**src/rtl/yrv_aux_uart_rx.sv**
```systemverilog
// ---------------------------------------------------------------------------
// yrv_aux_uart_rx
// Auxiliary UART receiver for the aux_uart_rx pin of the yrv MCU system.
// Synchronises the serial line, frames start/data/(parity)/stop bits with an
// oversampled baud tick, and buffers received words in a first-word-fall-
// through FIFO. Sticky error flags report framing, overrun and parity errors.
//
// Optional feature macro: AUX_UART_PARITY_EN
//   When defined, adds parity_en_i, parity_odd_i and the sticky parity_err_o.
//   When undefined, frames are start + DATA_W data bits + stop only.
//
// Ports
//   clk_i          cpu clock
//   resetn_i       asynchronous active-low reset
//   rxd_i          async serial input, idle high
//   rx_en_i        receiver enable; low aborts any frame in progress
//   div_val_i      oversample tick period = div_val_i+1 clocks
//   rd_req_i       pop the FIFO head (ignored when empty)
//   err_clr_i      clear the sticky error flags (wins over a same-clock set)
//   rd_data_o      FIFO head word, zero when empty
//   rx_valid_o     FIFO not empty
//   fifo_count_o   number of words held
//   frame_err_o    sticky: stop bit sampled low
//   overrun_err_o  sticky: word dropped because the FIFO was full
// ---------------------------------------------------------------------------
module yrv_aux_uart_rx #(
  parameter int DATA_W     = 8,
  parameter int FIFO_DEPTH = 8,
  parameter int OVS        = 16,
  parameter int DIV_W      = 16
) (
  input  logic                          clk_i,
  input  logic                          resetn_i,
  input  logic                          rxd_i,
  input  logic                          rx_en_i,
  input  logic [DIV_W-1:0]              div_val_i,
  input  logic                          rd_req_i,
  input  logic                          err_clr_i,
`ifdef AUX_UART_PARITY_EN
  input  logic                          parity_en_i,
  input  logic                          parity_odd_i,
  output logic                          parity_err_o,
`endif
  output logic [DATA_W-1:0]             rd_data_o,
  output logic                          rx_valid_o,
  output logic [$clog2(FIFO_DEPTH):0]   fifo_count_o,
  output logic                          frame_err_o,
  output logic                          overrun_err_o
);

  localparam int PTR_W = $clog2(FIFO_DEPTH);
  localparam int CNT_W = PTR_W + 1;
  localparam int OVS_W = $clog2(OVS);
  localparam int BIT_W = $clog2(DATA_W);

  typedef enum logic [2:0] {IDLE, START, DATA, PARITY, STOP} state_e;

  state_e             state_q, state_d;
  logic [2:0]         sync_q;
  logic [DIV_W-1:0]   divCnt_q, divCnt_d;
  logic [OVS_W-1:0]   ovsCnt_q, ovsCnt_d;
  logic [OVS_W-1:0]   ovsTarget;
  logic [BIT_W-1:0]   bitCnt_q, bitCnt_d;
  logic [DATA_W-1:0]  shift_q;
  logic               rxs, startEdge, tick, sampleNow, lastBit, parityOn;
  logic               sampleStart, sampleData, sampleStop;

  logic [DATA_W-1:0]  mem_q [FIFO_DEPTH];
  logic [PTR_W-1:0]   wrPtr_q, rdPtr_q;
  logic [CNT_W-1:0]   count_q;
  logic               full, pop, wrAccept;
  logic               frameErr_q, overrunErr_q;

  // sync_q[1] is the synchronised line; sync_q[2] is its previous value
  // and is only used to spot the falling edge of a start bit.
  always_ff @(posedge clk_i or negedge resetn_i) begin
    if (!resetn_i) sync_q <= 3'b111;
    else           sync_q <= {sync_q[1:0], rxd_i};
  end

  assign rxs       = sync_q[1];
  assign startEdge = sync_q[2] & ~sync_q[1];

`ifdef AUX_UART_PARITY_EN
  assign parityOn = parity_en_i;
`else
  assign parityOn = 1'b0;
`endif

  // Start bit is sampled half a bit in; every later bit a full bit later,
  // which lands each sample at mid-bit.
  assign ovsTarget = (state_q == START) ? OVS_W'(OVS/2 - 1) : OVS_W'(OVS - 1);
  assign tick      = (state_q != IDLE) && (divCnt_q == div_val_i);
  assign sampleNow = tick && (ovsCnt_q == ovsTarget);
  assign lastBit   = (bitCnt_q == BIT_W'(DATA_W - 1));

  always_ff @(posedge clk_i or negedge resetn_i) begin
    if (!resetn_i) state_q <= IDLE;
    else           state_q <= state_d;
  end

  always_comb begin
    state_d = state_q;
    if (!rx_en_i) begin
      state_d = IDLE;
    end else begin
      case (state_q)
        IDLE:    if (startEdge) state_d = START;
        START:   if (sampleNow) state_d = rxs ? IDLE : DATA;
        DATA:    if (sampleNow && lastBit) state_d = parityOn ? PARITY : STOP;
        PARITY:  if (sampleNow) state_d = STOP;
        STOP:    if (sampleNow) state_d = IDLE;
        default: state_d = IDLE;
      endcase
    end
  end

  // Sample strobes are gated with rx_en_i so an aborted frame never writes.
  always_comb begin
    sampleStart = rx_en_i && sampleNow && (state_q == START);
    sampleData  = rx_en_i && sampleNow && (state_q == DATA);
    sampleStop  = rx_en_i && sampleNow && (state_q == STOP);
  end

  // Tick divider and per-bit tick counter both sit at zero in IDLE so the
  // first tick after a start edge is a fixed distance from the edge.
  always_comb begin
    divCnt_d = divCnt_q;
    ovsCnt_d = ovsCnt_q;
    bitCnt_d = bitCnt_q;
    if (state_q == IDLE) begin
      divCnt_d = '0;
      ovsCnt_d = '0;
    end else begin
      divCnt_d = tick ? '0 : divCnt_q + DIV_W'(1);
      if (tick) ovsCnt_d = sampleNow ? '0 : ovsCnt_q + OVS_W'(1);
    end
    if (state_q != DATA) bitCnt_d = '0;
    else if (sampleData) bitCnt_d = bitCnt_q + BIT_W'(1);
  end

  always_ff @(posedge clk_i or negedge resetn_i) begin
    if (!resetn_i) begin
      divCnt_q <= '0;
      ovsCnt_q <= '0;
      bitCnt_q <= '0;
      shift_q  <= '0;
    end else begin
      divCnt_q <= divCnt_d;
      ovsCnt_q <= ovsCnt_d;
      bitCnt_q <= bitCnt_d;
      if (sampleData) shift_q <= {rxs, shift_q[DATA_W-1:1]};
    end
  end

  // A write into a full FIFO is still accepted when the head is popped in
  // the same clock, since a slot frees up at that edge.
  assign full     = (count_q == CNT_W'(FIFO_DEPTH));
  assign pop      = rd_req_i && (count_q != '0);
  assign wrAccept = sampleStop && (!full || pop);

  always_ff @(posedge clk_i) begin
    if (wrAccept) mem_q[wrPtr_q] <= shift_q;
  end

  always_ff @(posedge clk_i or negedge resetn_i) begin
    if (!resetn_i) begin
      wrPtr_q <= '0;
      rdPtr_q <= '0;
      count_q <= '0;
    end else begin
      if (wrAccept) wrPtr_q <= wrPtr_q + PTR_W'(1);
      if (pop)      rdPtr_q <= rdPtr_q + PTR_W'(1);
      count_q <= count_q + CNT_W'(wrAccept) - CNT_W'(pop);
    end
  end

  // Sticky flags: a clear request beats a set arriving in the same clock.
  always_ff @(posedge clk_i or negedge resetn_i) begin
    if (!resetn_i) begin
      frameErr_q   <= 1'b0;
      overrunErr_q <= 1'b0;
    end else if (err_clr_i) begin
      frameErr_q   <= 1'b0;
      overrunErr_q <= 1'b0;
    end else begin
      if (sampleStop && !rxs)                frameErr_q   <= 1'b1;
      if (sampleStop && full && !pop)        overrunErr_q <= 1'b1;
    end
  end

`ifdef AUX_UART_PARITY_EN
  logic sampleParity, parityErr_q;

  assign sampleParity = rx_en_i && sampleNow && (state_q == PARITY);

  // Odd parity wants an odd number of ones across data plus parity bit.
  always_ff @(posedge clk_i or negedge resetn_i) begin
    if (!resetn_i)                                              parityErr_q <= 1'b0;
    else if (err_clr_i)                                         parityErr_q <= 1'b0;
    else if (sampleParity && ((^shift_q ^ rxs) != parity_odd_i)) parityErr_q <= 1'b1;
  end

  assign parity_err_o = parityErr_q;
`endif

  assign rx_valid_o    = (count_q != '0);
  assign rd_data_o     = rx_valid_o ? mem_q[rdPtr_q] : '0;
  assign fifo_count_o  = count_q;
  assign frame_err_o   = frameErr_q;
  assign overrun_err_o = overrunErr_q;

endmodule
```
**config.mk**
```make
export PLATFORM = ihp-sg13g2
export DESIGN_NAME = yrv_aux_uart_rx
export DESIGN_NICKNAME = d
export VERILOG_FILES = /design/src/rtl/yrv_aux_uart_rx.sv
export SDC_FILE = /design/constraint.sdc
export NUM_CORES = 1
export LEC_CHECK = 0
export ABC_AREA = 1
export BUFFER_PORTS_ARGS = -buffer_cell sg13g2_buf_2
export CAP_MARGIN = 20
export CORE_MARGIN = 20
export CORE_UTILIZATION = 59
export DETAILED_ROUTE_END_ITERATION = 10
export PLACE_DENSITY = 0.81
export SLEW_MARGIN = 20
export SYNTH_ARGS = -nofsm -noshare
export SYNTH_HDL_FRONTEND = slang
export SYNTH_SLANG_ARGS = --single-unit
```
**constraint.sdc**
```tcl
create_clock -name clk_i -period 3.8 [get_ports clk_i]
set_clock_uncertainty 0.2 [all_clocks]
set_input_delay 0.38 -clock clk_i [delete_from_list [all_inputs] [get_ports clk_i]]
set_output_delay 0.38 -clock clk_i [all_outputs]
set_load 0.02 [all_outputs]
```
==> results_dict.tcl, run 1 <==
set metrics [dict create \
    outcome "finished with violations" \
    violations "max-fanout violations" \
    p_leak_uw 0.3305 \
    r2r_end "mem_q[6][4]" \
    p_per_area_nw_per_um2 282.2 \
    cts_buffer_depth 3 \
    grt_use_total 0.08634 \
    cp_data_arrival_time_ns 1.78 \
    final_nets 829 \
    hp-class "register to register" \
    via_count 4695 \
    worstMarginPinSlew_ns 0.3883 \
    regToRegSetupSlack_ns 1.64 \
    crit_family "buffers and inverters" \
    path_common_cell "buf_1" \
    die_width_um 171.0 \
    critPathLaunchType "register" \
    power_uw 3375 \
    antenna_found_initial 0 \
    cts_buffers 49 \
    slowest_delay_ns 0.23 \
    fin_setup_tns_ns 0 \
    grt-ovfl-total 0 \
    cts-resized-gates 0 \
    metal3_length_um 7683 \
    min_to "sync_q[1]" \
    grt_max_degree 17 \
    required_ns 3.22 \
    synth.distinct_cells 30 \
    grt_pass1_vias 4795 \
    port_buffers 36 \
    relSlewSlack 0.8451 \
    criticalPathCategory "register to output port" \
    slowest_stage "dfrbpq_1" \
    r2r_cells 13 \
    grt_pass1_wl_um 29390 \
    endpoint_kind "output port" \
    drc_errors 0 \
    die_area_sq_um 29250 \
    ys_ff_latch 113 \
    gp_congestion 0.5136 \
    ant_nets 0 \
    hp-start "sync_q[0]" \
    vias_per_cell 5.726 \
    die_h_um 171.0 \
    yosysWarnings 1 \
    holdPathStages 0 \
    pin_count 37 \
    drive_above_1_share 0.1427 \
    max_freq_mhz 423.4 \
    dpl.hpwl_um 13340 \
    cts.clk_slew.worst_paths_ns 0.04 \
    dr.pass1.iters 4 \
    wire_per_inst_um 21.90 \
    finalSetupViolations 0 \
    coreArea_sq_um 16290 \
    crit_fanout 8 \
    yosysTopAreaCell "dfrbpq_1" \
    metal4_length_um 494 \
    num_rows 33 \
    ys_top_cells_by_area "dfrbpq_1, nand2_1, o21ai_1, nand3_1, nand2b_1" \
    clk_latency_ns 0.42 \
    maxCapViolCount 0 \
    ys_seq_area_frac 0.5465 \
    syn_area_sq_um 10130 \
    cts_tree "built" \
    synth_ff_type "dfrbpq_1" \
    syn_avg_cell_area_sq_um 16.05 \
    synthesis.instances 631 \
    routed_wl_um 17960 \
    synth_top_area_share 0.5465 \
    drtIter0Drc 261 \
    start_util 0.6220 \
    htreeDepth 5 \
    wl_metal2_um 9784 \
    drv_fanout 1 \
    antenna_cells 0 \
    rsz0062_at_grt "false" \
    fin_crit_sh 0.6216 \
    drv_slew 0 \
    path_cells "buf_1, nor2_1, buf_1, buf_1, a21oi_1, nand3_1, and3_1, buf_2" \
    taps 0 \
    path_buf_inv 4 \
    ir_worst_vdd_mv 6.036 \
    reg2reg_from "divCnt_q[10]" \
    syn2layout_area_growth_pct 18.05 \
    cts_sinks 113 \
    final-hold-violation-count 0 \
    root_buffer "buf_4" \
    post-route-min-period_ns 2.362 \
]
[how the worst max path moves through the flow]
stage / from / to / slack, ns / depth (start not counted)
after CTS: rdPtr_q[0] / rd_data_o[1] / 1.47 / 8
final: rdPtr_q[0] / rd_data_o[0] / 1.44 / 8
after global placement: div_val_i[9] / mem_q[7][4] / 1.55 / 11
after floorplan: div_val_i[1] / mem_q[0][6] / 1.98 / 12
after detailed placement: div_val_i[9] / mem_q[2][4] / 1.47 / 11
after global routing: rdPtr_q[0] / rd_data_o[1] / 1.34 / 8
[routing by layer]
| layer | vias to the layer above | part of all wire | GRT usage |
|---|---|---|---|
| Metal1 | 2473 | - | - |
| Metal4 | 0 | 0.028 | 0 |
| Metal5 | - | 0 | 0 |
| Metal2 | 2123 | 0.54 | 0.2198 |
| Metal3 | 99 | 0.43 | 0.1352 |
[cell usage in the layout, fill, tap and decap left out, drive strengths merged, types with 11 or more instances in the layout]
cell type,n
tiehi,64
o21ai,84
nand3,46
a22oi,11
xnor2,18
a21oi,15
nand2,134
nor2,46
dfrbpq,113
nand2b,37
buf,131
inv,67
nor3,23
[per-stage QoR]
step / hold WS [ns] / instances / area, sq um / worst slack (ns) / utilization
floorplan: -0.01642 / 694 / 10590 / 1.982 / -
global placement: -0.01453 / 753 / 10970 / 1.550 / 0.6737
detailed placement: -0.006892 / 753 / 10970 / 1.473 / 0.6737
CTS: 0.006390 / 820 / 11960 / 1.468 / 0.7343
global route: 0.01214 / 820 / 11960 / 1.336 / 0.7343
finish: 0.005349 / 820 / 11960 / 1.438 / 0.7343
[power breakdown]
| group | total (uW) | internal, uW | switching [uW] |
|---|---|---|---|
| clock | 1010 | 635 | 372 |
| combinational | 622 | 231 | 391 |
| sequential | 1750 | 1700 | 49.9 |
[registers in the layout, summed over array words and instances (netlist names)]
register       flops
mem_q             64
sync_q             3
shift_q            8
rdPtr_q            3
divCnt_q          16
fifo_count_o       4
ovsCnt_q           4
wrPtr_q            3
overrun_err_o      1
bitCnt_q           3
frame_err_o        1
state_q            3
[cells in the mapped netlist, types with 3 or more instances]
master / instances
a21oi_1: 15
a22oi_1: 11
and3_1: 9
buf_1: 12
buf_4: 7
dfrbpq_1: 113
inv_1: 49
inv_4: 3
nand2_1: 119
nand2_2: 15
nand2b_1: 37
nand3_1: 46
nor2_1: 39
nor2_2: 7
nor2b_1: 3
nor3_1: 21
nor4_2: 3
o21ai_1: 84
xnor2_1: 18
xor2_1: 5
[layout make-up]
| cell class | instances | area, sq um |
|---|---|---|
| flip-flops and latches | 113 | 5536 |
| repair buffers | 85 | 709.4 |
| tie cells | 64 | 464.5 |
| inverters | 52 | 299.4 |
| clock inverters | 15 | 81.65 |
| clock buffers | 49 | 856.4 |
| fillers | 758 | 4327 |
| multi-input cells | 442 | 4012 |
[cell families after synthesis]
logic type | count (synthesis) | share of synthesized area
simple gates | 308 | 0.2613
flops | 113 | 0.5465
compound gates | 111 | 0.1017
buf+inv | 75 | 0.05678
xor+xnor | 23 | 0.03296
other cells | 1 | 0.0007165
[what timing repair did]
action,CTS,global route
endpoints found under the hold margin,6,0
hold buffers,3,0
setup buffers,0,0
Note: power is estimated with default switching activity, not from simulation.
==> inputs of run 2 (changes only) <==
CORE_UTILIZATION = 54   (was 59)
PLACE_DENSITY = 0.78   (was 0.81)
clock period = 2.17 ns   (was 3.8 ns; I/O delays follow)
==> results_dict.tcl, run 2 (synthesis gave the netlist of run 1 again) <==
set metrics [dict create \
    most-common-layout-cells "nand2_1, dfrbpq_1, o21ai_1, inv_1, tiehi" \
    cts_sinks 113 \
    fin_setup_tns_ns 0 \
    drv_fanout 1 \
    antenna_cells 0 \
    largest_register_ffs 64 \
    maxCapViolCount 0 \
    final-hold-violation-count 0 \
    start_util 0.5597 \
    die_area_sq_um 31320 \
    violations "max-fanout violations" \
    hold_slack_ns 0.03574 \
    fin_area_sq_um 12110 \
    drc_errors 0 \
    htreeDepth 5 \
    required_ns 2.26 \
    reg.largest.list "mem_q (64), divCnt_q (16), shift_q (8)" \
    wire_per_inst_um 22.17 \
    antenna_found_initial 0 \
    p_int_uw 4493 \
    port_buffers 36 \
    finalSetupViolations 0 \
    grt_max_degree 17 \
    max_freq_mhz 510.2 \
    p_comb_frac 0.186 \
    cts-resized-gates 0 \
    cts_buffers 49 \
    root_buffer "buf_4" \
    drv_slew 0 \
    via_count 4679 \
    clk_latency_ns 0.42 \
    placed_area_sq_um 11020 \
    drive_above_1_share 0.1454 \
    switchingPower_uw 1439 \
    num_rows 35 \
    mostFrequentLayoutCell "nand2_1" \
    ir_worst_vdd_mv 9.181 \
    cts_buffer_depth 3 \
    p_per_area_nw_per_um2 490.1 \
    crit_fanout 8 \
    worstMarginPinSlew_ns 0.2908 \
    ant_nets 0 \
    fin_crit_sh 0.9033 \
    post-route-min-period_ns 1.960 \
    taps 0 \
    cts_tree "built" \
    p_leak_uw 0.4404 \
    outcome "finished with violations" \
    grt-ovfl-total 0 \
    pin_count 37 \
    critPathLaunchType "register" \
    cp_data_arrival_time_ns 2.05 \
    die_h_um 177.0 \
    p_clk_frac 0.299 \
    dpl.hpwl_um 13650 \
    seq_power_share 0.515 \
    dr.pass1.iters 4 \
    endpoint_kind "register" \
    grt_use_total 0.08271 \
    relSlewSlack 0.8840 \
    coreArea_sq_um 18100 \
    die_width_um 177.0 \
    drtIter0Drc 257 \
    syn2layout_area_growth_pct 19.51 \
    swShare 0.2426 \
    gp_congestion 0.5074 \
    final_nets 841 \
    grt_pass1_vias 4718 \
    cts.clk_slew.worst_paths_ns 0.04 \
    grt_pass1_wl_um 29950 \
    routed_wl_um 18440 \
    hp-class "input port to register" \
    vias_per_cell 5.624 \
    criticalPathCategory "register to register" \
    rsz0062_at_grt "false" \
    largest_register "mem_q" \
]
## run 2: cell count changes in the layout (fill, tap and decap cells not counted)
cell / previous run / this run
dlygate4sd3_1: 3 / 7
buf_2: 36 / 37
buf_4: 33 / 36
buf_1: 46 / 50
## run 2: what timing repair did
action / 4_1_cts / 5_1_grt
endpoints found under the setup margin: 0 / 37
setup buffers: 0 / 4
endpoints found under the hold margin: 25 / 0
hold buffers: 7 / 0
## run 2: power by group through the flow
stage	Sequential [uW]	Combinational [uW]	Clock (uW)
floorplan	3070	734	0
global placement	3080	1050	0
detailed placement	3080	1080	0
CTS	3060	1100	1780
global route	3070	1220	1900
finish	3060	1100	1770
## run 2: layout make-up
| cell class | instances | area [sq um] |
|---|---|---|
| tie | 64 | 464.5 |
| sequential | 113 | 5536 |
| timing repair buffer | 97 | 856.4 |
| fill | 888 | 5993 |
| clock inverter | 15 | 81.65 |
| inverter | 52 | 299.4 |
| clock buffer | 49 | 856.4 |
| multi-input combinational | 442 | 4012 |
## run 2: worst max-delay path, cell delays in order, from the launching register on
cell	delay, ns
dfrbpq_1	0.22
inv_4	0.05
nand2_2	0.04
nand2_1	0.06
nor4_1	0.21
nand4_1	0.14
buf_2	0.12
nor2_2	0.05
nand3_1	0.09
buf_4	0.11
nor2_2	0.09
nand3_1	0.15
buf_1	0.18
o21ai_1	0.11
## run 2: per-stage QoR
stage / setup slack, ns / std cells / power (uW) / utilization
6_report: 0.2098 / 832 / 5932 / 0.6689
5_1_grt: 0.02412 / 832 / 6186 / 0.6689
4_1_cts: 0.1024 / 828 / 5938 / 0.6668
3_5_place_dp: 0.09325 / 757 / 4166 / 0.6086
3_3_place_gp: 0.1963 / 757 / 4131 / 0.6086
2_1_floorplan: 0.5099 / 694 / 3804 / -
## run 2: layer usage
metal | track usage | share of wire | vias up | wire (um)
Metal1 | - | - | 2487 | -
Metal2 | 0.2216 | 0.55 | 2056 | 10120
Metal3 | 0.1209 | 0.42 | 132 | 7659
Metal4 | 0.0005828 | 0.035 | 4 | 651
Metal5 | 0 | 0.00043 | - | 8
## run 2: final timing paths
path / startpoint / to / slack, ns / depth (start not counted)
worst max register to register: divCnt_q[10] / mem_q[0][7] / 0.21 / 13
max in group asynchronous: resetn_i / divCnt_q[12] / 1.04 / 4
worst max-delay path: divCnt_q[10] / mem_q[0][7] / 0.21 / 13
min in group asynchronous: resetn_i / overrun_err_o / 0.16 / 2
worst min register to register: sync_q[1] / sync_q[2] / 0.07 / 0
worst min-delay path: div_val_i[8] / ovsCnt_q[0] / 0.04 / 8
==> inputs of run 3 (changes only) <==
ABC_AREA = 0   (was 1)
CORE_UTILIZATION = 59   (was 54)
CTS_CLUSTER_SIZE = 5   (was unset)
PLACE_DENSITY = 0.81   (was 0.78)
clock period = 1.85 ns   (was 2.17 ns; I/O delays follow)
==> results_dict.tcl, run 3 <==
set metrics [dict create \
    mostFrequentLayoutCell "dfrbpq_1" \
    routed_wl_um 17030 \
    r2r_cells 7 \
    clk_latency_ns 0.43 \
    vias_per_cell 5.849 \
    max_freq_mhz 562.3 \
    pre_cts_ws_ns -0.02880 \
    drv_slew 0 \
    cts.clk_slew.worst_paths_ns 0.03 \
    criticalPathCategory "register to register" \
    finalSetupViolations 0 \
    hp-class "register to register" \
    drtIter0Drc 180 \
    post-route-min-period_ns 1.778 \
    outcome "finished with violations" \
    syn2layout_area_growth_pct 19.81 \
    relSlewSlack 0.8889 \
    setup_ws_ns 0.07168 \
    root_buffer "buf_4" \
    hold_slack_ns -0.0006192 \
    endpoint_kind "register" \
    yosysTopAreaCell "dfrbpq_1" \
    grt-ovfl-total 0 \
    drive_above_1_share 0.1725 \
    grt_use_metal4 0 \
    syn_area_sq_um 10220 \
    final_nets 664 \
    num_rows 34 \
    yosysWarnings 1 \
    cts_buffers 49 \
    grt_use_total 0.08194 \
    port_buffers 36 \
    taps 0 \
    cts_tree "built" \
    via_count 3831 \
    final-hold-violation-count 1 \
    ys_ff_latch 113 \
    use_metal2 0.2192 \
    cts_buffer_depth 3 \
    grt_pass1_vias 4138 \
    start_util 0.6070 \
    syn_avg_cell_area_sq_um 21.98 \
    synth_top_area_share 0.5415 \
    synth_ff_type "dfrbpq_1" \
    antenna_found_initial 0 \
    power_uw 6369 \
    ys_top_cells_by_area "dfrbpq_1, mux2_1, mux4_1, xnor2_1, xor2_1" \
    worstMarginPinSlew_ns 0.2785 \
    dpl.hpwl_um 12370 \
    pin_count 37 \
    p_per_area_nw_per_um2 520.0 \
    largest_register_ffs 64 \
    grt_busiest_layer "Metal2" \
    die_width_um 171.6 \
    cts_sinks 113 \
    grt_pass1_wl_um 27220 \
    regToRegSetupSlack_ns 0.07 \
    p_leak_uw 0.3751 \
    most-common-layout-cells "dfrbpq_1, mux2_1, tiehi, buf_1, buf_2" \
    violations "negative hold slack, max-fanout violations" \
    largest_register "mem_q" \
    ant_nets 0 \
    antenna_cells 0 \
    gp_congestion 0.5118 \
    critPathLaunchType "register" \
    drc_errors 0 \
    hp-start "sync_q[0]" \
    reg.largest.list "mem_q (64), divCnt_q (16), shift_q (8)" \
    r2r_end "mem_q[0][7]" \
    required_ns 1.96 \
    cp-endpoint "mem_q[0][7]" \
    yosysMostFrequentCell "dfrbpq_1" \
    die_area_sq_um 29460 \
    cp-startpoint "state_q[2]" \
    grt_max_degree 17 \
    coreArea_sq_um 16840 \
    htreeDepth 5 \
    synthesis.instances 465 \
    ys_top_cells_by_count "dfrbpq_1, mux2_1, nand2_1, nor2_1, xnor2_1" \
    die_h_um 171.6 \
    drv_fanout 1 \
    wire_per_inst_um 26.00 \
    dr.pass1.iters 4 \
    use_metal3 0.1203 \
    fin_crit_sh 0.9613 \
    ys_seq_area_frac 0.5415 \
    synth.distinct_cells 31 \
    ir_worst_vdd_mv 3.633 \
    reg2reg_from "state_q[2]" \
    maxCapViolCount 0 \
    cp_data_arrival_time_ns 1.89 \
    crit_fanout 8 \
]
-- run 3: stage by stage --
step	setup TNS [ns]	std cells	instance area (sq um)	util
2_1_floorplan	0	528	10680	-
3_3_place_gp	0	584	11160	0.6626
3_5_place_dp	-0.4485	584	11160	0.6626
4_1_cts	0	653	12190	0.7241
5_1_grt	-0.05226	655	12250	0.7272
6_report	0	655	12250	0.7272
-- run 3: report_power, final --
part / internal [uW] / total [uW] / switching [uW]
clock: 1310 / 2090 / 781
combinational: 527 / 826 / 299
sequential: 3390 / 3460 / 68.4
-- run 3: critical path: stages (launching register included) --
cell and delay, ns:
dfrbpq_1 0.21, or3_1 0.13, nand4_1 0.15, or2_1 0.19, nor4_2 0.27, and4_1 0.24
buf_8 0.10, mux2_1 0.16
-- run 3: worst min-delay path by stage --
stage	end	slack, ns	depth (start not counted)
6_report	sync_q[1]	-0.0006	0
5_1_grt	overrun_err_o	-0.006	3
4_1_cts	sync_q[1]	0.002	0
3_5_place_dp	sync_q[1]	-0.01	0
3_3_place_gp	sync_q[1]	-0.009	0
2_1_floorplan	sync_q[1]	-0.02	0
-- run 3: repair_timing --
item / in CTS / in global routing
setup buffers: 0 / 2
gates resized for setup: 3 / 6
endpoints found under the setup margin: 18 / 83
hold buffers: 5 / 0
pin swaps: 1 / 4
hold endpoints to repair: 26 / 0
-- run 3: layout make-up --
type                    instances  area, sq um
multi-input cells             298         4208
flip-flops and latches        113         5538
fillers                       667         4594
clock inverters                15        81.65
inverters                      12        65.32
tie cells                      64        464.5
repair buffers                104         1034
clock buffers                  49        856.4
-- run 3: per-layer routing --
metal | vias to the layer above | wire length, um
Metal4 | 0 | 308
Metal2 | 1730 | 9678
Metal5 | - | 0
Metal3 | 64 | 7047
Metal1 | 2037 | -
-- run 3: cell families (layout without fill, tap and decap cells) --
kind of cell,after synthesis,count (layout),share of synthesized area
other,1,64,0.0007100
AO/OA/AOI/OAI,33,33,0.03247
XOR/XNOR,41,41,0.05822
AND/OR/NAND/NOR,133,133,0.1239
flip-flops,113,113,0.5415
multiplexers,91,91,0.1928
buffers and inverters,53,180,0.05041
